==> config.mk <==
export PLATFORM = asap7
export DESIGN_NAME = instr_decode_ctrl
export DESIGN_NICKNAME = d
export VERILOG_FILES = /design/src/rtl/cpu_pkg.sv /design/src/rtl/exec_unit.sv /design/src/rtl/instr_decode_ctrl.sv
export SDC_FILE = /design/constraint.sdc
export NUM_CORES = 1
export LEC_CHECK = 0
export BUFFER_PORTS_ARGS = -buffer_cell BUFx3_ASAP7_75t_R
export CAP_MARGIN = 20
export CELL_PAD_IN_SITES_DETAIL_PLACEMENT = 0
export CELL_PAD_IN_SITES_GLOBAL_PLACEMENT = 1
export CORE_ASPECT_RATIO = 0.75
export CORE_MARGIN = 2.5
export CORE_UTILIZATION = 38
export CORNER = WC
export DETAILED_ROUTE_END_ITERATION = 10
export PLACE_DENSITY_LB_ADDON = 0.05
export SLEW_MARGIN = 25
export SYNTH_ARGS = -nofsm -noshare
export SYNTH_HDL_FRONTEND = slang
export SYNTH_SLANG_ARGS = --single-unit
==> constraint.sdc <==
# times in ps, capacitances in fF
create_clock -name clk -period 355 [get_ports clk]
set_clock_uncertainty 10 [all_clocks]
set_input_delay 71 -clock clk [delete_from_list [all_inputs] [get_ports clk]]
set_output_delay 71 -clock clk [all_outputs]
set_load 2 [all_outputs]
==> src/rtl/cpu_pkg.sv <==
// Shared opcode, field-position and FSM state definitions for the fetch/decode/execute controller.
package cpu_pkg;

    localparam logic [2:0] OP_NOP  = 3'b000;
    localparam logic [2:0] OP_ADD  = 3'b001;
    localparam logic [2:0] OP_LDI  = 3'b010;
    localparam logic [2:0] OP_MOV  = 3'b011;
    localparam logic [2:0] OP_JZ   = 3'b100;
    localparam logic [2:0] OP_HALT = 3'b111;

    localparam int unsigned OP_LSB  = 5;
    localparam int unsigned RD_BIT  = 4;
    localparam int unsigned RS_BIT  = 3;
    localparam int unsigned IMM_LSB = 0;

    typedef enum logic [2:0] {
        StIdle,
        StFetch,
        StDecode,
        StExec,
        StWb,
        StHalt
    } state_e;

endpackage

==> src/rtl/exec_unit.sv <==
// Combinational execute stage: computes the write-back result, ADD carry and next PC for one instruction.
module exec_unit
    import cpu_pkg::*;
#(
    parameter int unsigned PC_W   = 4,
    parameter int unsigned DATA_W = 8
) (
    input  logic [2:0]        opcode,
    input  logic [DATA_W-1:0] a,
    input  logic [DATA_W-1:0] b,
    input  logic [3:0]        imm4,
    input  logic [PC_W-1:0]   pc,
    output logic [DATA_W-1:0] result,
    output logic              carry,
    output logic [PC_W-1:0]   next_pc,
    output logic              do_write,
    output logic              is_halt,
    output logic              is_illegal
);

    logic [DATA_W:0] w_sum;
    logic [PC_W-1:0] w_off;

    always_comb begin
        w_sum      = {1'b0, a} + {1'b0, b};
        w_off      = PC_W'($signed(imm4));
        result     = '0;
        carry      = 1'b0;
        next_pc    = pc + PC_W'(1);
        do_write   = 1'b0;
        is_halt    = 1'b0;
        is_illegal = 1'b0;
        case (opcode)
            OP_NOP: ;
            OP_ADD: begin
                result   = w_sum[DATA_W-1:0];
                carry    = w_sum[DATA_W];
                do_write = 1'b1;
            end
            OP_LDI: begin
                result   = DATA_W'(imm4);
                do_write = 1'b1;
            end
            OP_MOV: begin
                result   = b;
                do_write = 1'b1;
            end
            OP_JZ: begin
                // PC arithmetic wraps naturally at PC_W bits
                if (a == '0) next_pc = pc + w_off;
            end
            OP_HALT: begin
                is_halt = 1'b1;
                next_pc = pc;
            end
            default: is_illegal = 1'b1;
        endcase
    end

endmodule

==> src/rtl/instr_decode_ctrl.sv <==
// Multi-cycle fetch/decode/execute/writeback controller driving a two-entry register file.
module instr_decode_ctrl
    import cpu_pkg::*;
#(
    parameter int unsigned PC_W   = 4,
    parameter int unsigned DATA_W = 8
) (
    input  logic              clk,
    input  logic              rst,
    input  logic              start,
    output logic [PC_W-1:0]   imem_addr,
    input  logic [DATA_W-1:0] imem_data,
    output logic              readReg1_add,
    output logic              readReg2_add,
    input  logic [DATA_W-1:0] reg_data1,
    input  logic [DATA_W-1:0] reg_data2,
    output logic              writeReg1_add,
    output logic [DATA_W-1:0] writeData,
    output logic              writeEnable,
    output logic [PC_W-1:0]   pc,
    output logic              busy,
    output logic              halted,
    output logic              carry,
    output logic              illegal
);

    state_e            r_state;
    logic [PC_W-1:0]   r_pc;
    logic [PC_W-1:0]   r_next_pc;
    logic [PC_W-1:0]   r_imem_addr;
    logic [DATA_W-1:0] r_ir;
    logic              r_rd_sel;
    logic              r_rs_sel;
    logic              r_wr_sel;
    logic [DATA_W-1:0] r_wdata;
    logic              r_we;
    logic              r_carry;
    logic              r_illegal;

    logic [2:0]        w_opcode;
    logic [DATA_W-1:0] w_result;
    logic              w_carry;
    logic [PC_W-1:0]   w_next_pc;
    logic              w_do_write;
    logic              w_is_halt;
    logic              w_is_illegal;

    assign w_opcode = r_ir[OP_LSB +: 3];

    exec_unit #(
        .PC_W   (PC_W),
        .DATA_W (DATA_W)
    ) u_exec (
        .opcode     (w_opcode),
        .a          (reg_data1),
        .b          (reg_data2),
        .imm4       (r_ir[IMM_LSB +: 4]),
        .pc         (r_pc),
        .result     (w_result),
        .carry      (w_carry),
        .next_pc    (w_next_pc),
        .do_write   (w_do_write),
        .is_halt    (w_is_halt),
        .is_illegal (w_is_illegal)
    );

    always_ff @(posedge clk) begin
        if (rst) begin
            r_state     <= StIdle;
            r_pc        <= '0;
            r_next_pc   <= '0;
            r_imem_addr <= '0;
            r_ir        <= '0;
            r_rd_sel    <= 1'b0;
            r_rs_sel    <= 1'b0;
            r_wr_sel    <= 1'b0;
            r_wdata     <= '0;
            r_we        <= 1'b0;
            r_carry     <= 1'b0;
            r_illegal   <= 1'b0;
        end else begin
            r_we <= 1'b0;
            case (r_state)
                StIdle: begin
                    if (start) begin
                        r_state     <= StFetch;
                        r_pc        <= '0;
                        r_imem_addr <= '0;
                    end
                end
                StFetch: r_state <= StDecode;
                StDecode: begin
                    // Memory data for the fetched address is valid this cycle
                    r_ir     <= imem_data;
                    r_rd_sel <= imem_data[RD_BIT];
                    r_rs_sel <= imem_data[RS_BIT];
                    r_state  <= StExec;
                end
                StExec: begin
                    if (w_is_halt) begin
                        r_state <= StHalt;
                    end else begin
                        r_state   <= StWb;
                        r_next_pc <= w_next_pc;
                        r_we      <= w_do_write;
                        r_wr_sel  <= r_ir[RD_BIT];
                        if (w_do_write) r_wdata <= w_result;
                        if (w_opcode == OP_ADD) r_carry <= w_carry;
                        if (w_is_illegal) r_illegal <= 1'b1;
                    end
                end
                StWb: begin
                    r_pc        <= r_next_pc;
                    r_imem_addr <= r_next_pc;
                    r_state     <= StFetch;
                end
                StHalt: r_state <= StHalt;
                default: r_state <= StIdle;
            endcase
        end
    end

    assign imem_addr     = r_imem_addr;
    assign readReg1_add  = r_rd_sel;
    assign readReg2_add  = r_rs_sel;
    assign writeReg1_add = r_wr_sel;
    assign writeData     = r_wdata;
    assign writeEnable   = r_we;
    assign pc            = r_pc;
    assign busy          = (r_state == StFetch) || (r_state == StDecode) ||
                           (r_state == StExec)  || (r_state == StWb);
    assign halted        = (r_state == StHalt);
    assign carry         = r_carry;
    assign illegal       = r_illegal;

endmodule

==> results.cfg, run 1 <==
[pwr]
p_seq_frac = 0.400
p_per_area_nw_per_um2 = 5213
max-vdd-ir-drop_uv = 2871
netSwitchingPower_uw = 70.61
power.leakage_uw = 0.6875
power.clock.fraction = 0.220
power_switching_share = 0.3042
internal_power_uw = 160.8
share_comb_of_total_power = 0.380

[finish]
antenna_fix_cells = 0
layout.area.seq_um2 = 9.040
multi_input_combinational_cell_area_um2 = 20.79
layoutNonFillerInstCount = 427
final_layout_size_suffix_gt1_frac = 0.5772
final_net_count = 398
fillCellCount = 485
layout.core_utilization = 0.5266
synthToLayoutAreaGrowth_pct = 32.84

[grt]
number_of_global_route_vias_before_repair = 2503
grt_max_degree = 18
grt_pass1_wl_um = 1261
grt.overflow.total = 0
groute.usage.overall = 0.04701

[clock_tree]
clock_sink_count = 31
cts_inserted_buffers = 5
tritoncts = done
clk_root_buffer_cell = BUFx4
clkSlewWorstSetupHoldPaths_ps = 31
clock_tree.buffer_depth = 2
ctsHtreeMaxLevel = 2
clock_latency_ps = 78
ctsHoldBuffers = 0

[setup_path]
worstPathArrival_ps = 310
r2r_start = r_ir[5]
cp_launch_type = flop
path_max_fanout = 3
crit_startpoint = r_state[0]
worstSetupPathType = flop to output port
cp_data_required_time_ps = 274
end_kind = output port

[floorplanning]
pin_count = 51
rows = 29
starting_utilization_of_the_core_area = 0.3964
core_region_area_um2 = 84.56
fp.dieH_um = 13.13
floorplan.die_area_um2 = 208.1
chipWidth_um = 15.84

[timing]
rsz0062_at_grt = true
post-route-period-util = 1.101
worst-slew-pin-transition_ps = 93.37
max_clock_freq_mhz = 2559
layout_min_cycle_time_ps = 390.8
maxSlewViolCount = 0
report.final.hold_viol_count = 0
final-setup-viol-count = 28
worst_slew_margin_relative_to_its_limit = 0.7082
final_worst_setup_slack_ps = -35.84

[route]
drt-vias-per-instance = 6.309
drt_pass1_iterations = 3
total_routed_wirelength_um = 822
final_antenna_violating_net_count = 0
post-route-drc-count = 0
drt-wirelength-per-cell_um = 1.925
initial_drc_count = 67
vias = 2694

[synthesis]
synth_area_um2 = 33.52
syn-mean-instance-area_um2 = 0.1214
ys.warnings.count = 1
synth.yosys.seq_area_share = 0.2697
synth_cells = 276
synth.net_count = 305
ys_types = 37
ys_ff_latch = 31

[min_path]
timing.hold.worst.start = rst
min-delay-path-class = primary input to flop

[run_status]
violations = negative setup slack
outcome = complete, but fails checks

[placement]
placedCellCount = 406
dpl.hpwl_um = 655.5
portBuffers = 50
globalplace.congestion = 0.5209

[run]
max_cap_viol_count = 0
[sequential cells by signal, indices dropped and copies added, names as in the netlist]
signal,flops
writeEnable,1
imem_addr,4
writeData,8
writeReg1_add,1
r_state,3
r_next_pc,4
illegal,1
carry,1
r_ir,8
[path summary, 6_finish.rpt]
kind | endpoint | slack, ps | cells after the start
worst min-delay path | illegal | 18 | 2
worst min register to register | illegal | 71 | 1
worst max-delay path | busy | -36 | 4
worst max register to register | writeData[6] | -34 | 6
[critical path, stage by stage, from the launching register on]
cell,delay (ps)
DFFHQNx1,85
BUFx3,41
NAND2x2,21
XNOR2x2,56
BUFx6f,27
[stage by stage]
step / hold WS, ps / area, um^2 / power, uW / worst slack [ps] / TNS [ps]
floorplan: 66.29 / 34.41 / 157.2 / -49.63 / -334.6
global route: 15.22 / 44.53 / 240.8 / -47.97 / -819.6
CTS: 16.08 / 43.68 / 231.7 / -35.36 / -576.0
detailed placement: 70.33 / 41.76 / 177.5 / -45.27 / -532.6
global placement: 68.76 / 41.76 / 177.5 / -47.06 / -521.7
finish: 17.70 / 44.53 / 232.1 / -35.84 / -536.3
[synthesized netlist by cell type (all sizes together)]
| cell | count | area share |
|---|---|---|
| OR3 | 8 | 0.021 |
| OAI21 | 4 | 0.014 |
| DFFHQN | 31 | 0.27 |
| AO221 | 3 | 0.013 |
| NOR2 | 8 | 0.023 |
| OA21 | 6 | 0.018 |
| INV | 32 | 0.042 |
| OA222 | 1 | 0.0052 |
| OR4 | 5 | 0.015 |
| MAJ | 2 | 0.0078 |
| AOI21 | 5 | 0.017 |
| OR5 | 1 | 0.0035 |
| XOR2 | 8 | 0.038 |
| OR2 | 3 | 0.0078 |
| BUF | 34 | 0.079 |
| AO32 | 2 | 0.0070 |
| AO22 | 1 | 0.0039 |
| XNOR2 | 12 | 0.057 |
| AO211 | 2 | 0.014 |
| NAND3 | 1 | 0.0048 |
| AND4 | 2 | 0.0061 |
| AO21 | 17 | 0.044 |
| AND2 | 14 | 0.037 |
| OAI22 | 4 | 0.017 |
| NAND2 | 24 | 0.063 |
| AND3 | 14 | 0.037 |
| AO31 | 1 | 0.0070 |
| OA211 | 22 | 0.077 |
| FA | 2 | 0.012 |
| AOI221 | 1 | 0.0061 |
| OA31 | 1 | 0.0065 |
| AOI211 | 5 | 0.026 |
[placed cells by master (no fill, tap or decap), types with 7 or more instances in the layout]
master,instances
BUFx3,62
BUFx2,42
DFFHQNx1,31
INVx1,26
OA211x2,22
NAND2x1,19
AO21x1,16
BUFx6f,16
AND3x1,14
AND2x2,13
XNOR2x2,12
OR3x1,8
XOR2x2,8
NOR2x1,7
[power groups by stage]
stage / Sequential (uW) / Combinational (uW) / Clock [uW]
CTS: 92.8 / 86.8 / 52.0
finish: 92.9 / 88.2 / 51.0
floorplan: 95.7 / 61.5 / 0
global route: 93.1 / 92.5 / 55.1
global placement: 95.8 / 81.6 / 0
detailed placement: 95.9 / 81.6 / 0
[layer usage]
metal	vias to the layer above	track usage	routed length, um
M2	1425	0.1101	353
M3	129	0.08102	347
M4	30	0.02834	93
M7	-	0	0
M1	1110	-	-
M5	0	0.01098	27
M6	0	0	0
[what timing repair did]
action / in CTS / in global routing
endpoints found under the setup margin: 30 / 36
setup buffers: 8 / 6
gates resized for setup: 23 / 16
pin swaps: 7 / 7
cloned: 1 / 0
[logic make-up after synthesis]
| logic type | share of synthesized area |
|---|---|
| DFF | 0.2697 |
| AOI/OAI and AO/OA | 0.2766 |
| buffers and inverters | 0.1214 |
| xor gates and xnor gates | 0.09569 |
| and+or+nand+nor | 0.2166 |
| adders and majority gates | 0.02001 |
[layout make-up]
cell class,count,area share
clock buffer,6,0.01310
clock inverter,1,0.001637
inverter,32,0.03340
multi-input combinational,179,0.4669
sequential,31,0.2030
tap,58,0.03798
timing repair buffer,120,0.2439
(Power assumes the default switching activity.)
==> inputs of run 2 (changes only) <==
Settings changed: PLACE_DENSITY_LB_ADDON 0.05 to 0.25.
==> results.cfg, run 2 (same netlist as run 1, synthesis figures left out) <==
[route]
drt_pass1_iterations = 2
vias = 2735
m3WireLength_um = 324
final_antenna_violating_net_count = 0
total_routed_wirelength_um = 818
initial_drc_count = 54
drt-vias-per-instance = 6.346
route.m4.wl_um = 97
wl_m2_um = 375
drt-wirelength-per-cell_um = 1.898
post-route-drc-count = 0

[grt]
grt.overflow.total = 0
grt_pass1_wl_um = 1252
groute.usage.overall = 0.04647
grt_max_degree = 18
number_of_global_route_vias_before_repair = 2453

[clock_tree]
clkSlewWorstSetupHoldPaths_ps = 31
clock_sink_count = 31
clk_root_buffer_cell = BUFx4
clock_tree.buffer_depth = 2
clock_latency_ps = 78
ctsHtreeMaxLevel = 2
cts_inserted_buffers = 5
tritoncts = done

[pwr]
netSwitchingPower_uw = 71.80
internal_power_uw = 169.9
p_total_uw = 242.4
share_comb_of_total_power = 0.375
power_switching_share = 0.2962
power.clock.fraction = 0.242
p_per_area_nw_per_um2 = 5388
max-vdd-ir-drop_uv = 3240
p_seq_frac = 0.383
power.leakage_uw = 0.6895

[timing]
worst_hold_slack_ps = 18.49
post-route-period-util = 1.149
final-setup-viol-count = 26
maxSlewViolCount = 0
max_clock_freq_mhz = 2452
worst_slew_margin_relative_to_its_limit = 0.7148
report.final.hold_viol_count = 0
rsz0062_at_grt = true
layout_min_cycle_time_ps = 407.9
final_worst_setup_slack_ps = -52.88
worst-slew-pin-transition_ps = 91.25

[finish]
final_common_cell = BUFx3
layout_common_cells = BUFx3, BUFx2, DFFHQNx1
antenna_fix_cells = 0
final_layout_size_suffix_gt1_frac = 0.5871
final_cell_area_um2 = 44.99
synthToLayoutAreaGrowth_pct = 34.23
layoutNonFillerInstCount = 431
final_net_count = 401

[floorplanning]
chipWidth_um = 15.84
rows = 29
fp.dieH_um = 13.13
floorplan.die_area_um2 = 208.1
starting_utilization_of_the_core_area = 0.3964
pin_count = 51
core_region_area_um2 = 84.56

[run_status]
violations = negative setup slack
outcome = complete, but fails checks

[placement]
globalplace.congestion = 0.5369
dpl.hpwl_um = 655.2
portBuffers = 50
placedCellCount = 409
post_detailed_placement_cell_area_um2 = 41.99
post-place-ws_ps = -44.26

[setup_path]
worstPathArrival_ps = 327
cp_launch_type = flop
cp_data_required_time_ps = 274
path_max_fanout = 2
worstSetupPathType = flop to output port
end_kind = output port

[min_path]
min-delay-path-class = primary input to flop

[run]
max_cap_viol_count = 0
## run 2: cell types whose count changed in the layout (fill, tap and decap cells not counted)
cell     delta
BUFx3       +3
AND3x4      +1
BUFx4f      +2
NAND2x2     +1
BUFx2       +2
AND3x1      -1
NAND2x1     -1
BUFx6f      -2
INVx2       -1
## run 2: path summary, 6_finish.rpt
path	startpoint	endpoint	slack [ps]	cells past startpoint
worst max-delay path	r_state[1]	busy	-53	5
worst min-delay path	rst	r_next_pc[3]	18	2
worst max register to register	r_state[1]	carry	-35	8
worst min register to register	illegal	illegal	68	1
## run 2: routing by layer
metal | up-vias | track usage | share of wire
M5 | 0 | 0.01117 | 0.026
M6 | 0 | 0 | 0
M2 | 1448 | 0.1168 | 0.46
M7 | - | 0 | 0
M1 | 1117 | - | -
M3 | 140 | 0.07287 | 0.40
M4 | 30 | 0.02834 | 0.12
## run 2: power by group through the flow
stage          registers, uW  logic [uW]  clock network [uW]
5_1_grt                 93.1        95.2                62.1
4_1_cts                 92.8        91.8                59.8
3_5_place_dp            95.9        81.8                   0
3_3_place_gp            95.8        81.8                   0
2_1_floorplan           95.7        61.5                   0
6_report                92.9        91.0                58.6
## run 2: final cells by class
cell class	count	area [um^2]
clock buffer	8	0.8165
timing repair buffer	123	10.98
inverter	32	1.502
multi-input combinational	179	20.97
sequential	31	9.040
fill	457	39.57
tap	58	1.691
## run 2: through the flow
stage,utilization,setup TNS [ps]
after floorplan,-,-334.6
after global placement,0.4966,-414.5
after detailed placement,0.4966,-419.9
after CTS,0.5286,-384.4
after global routing,0.5321,-635.9
final,0.5321,-456.9
## run 2: what timing repair did
| action | 4_1_cts | 5_1_grt |
|---|---|---|
| setup buffers | 12 | 5 |
| resized for setup | 32 | 12 |
| cloned | 1 | 0 |
| hold buffers | 0 | 0 |
| pin swaps | 16 | 10 |
| endpoints found under the setup margin | 22 | 31 |
## run 2: worst max-delay path, stage by stage, from the launching register on
cell and delay, ps:
DFFHQNx1 87, BUFx3 39, BUFx6f 27, NAND2x2 15, XNOR2x2 55, BUFx6f 27
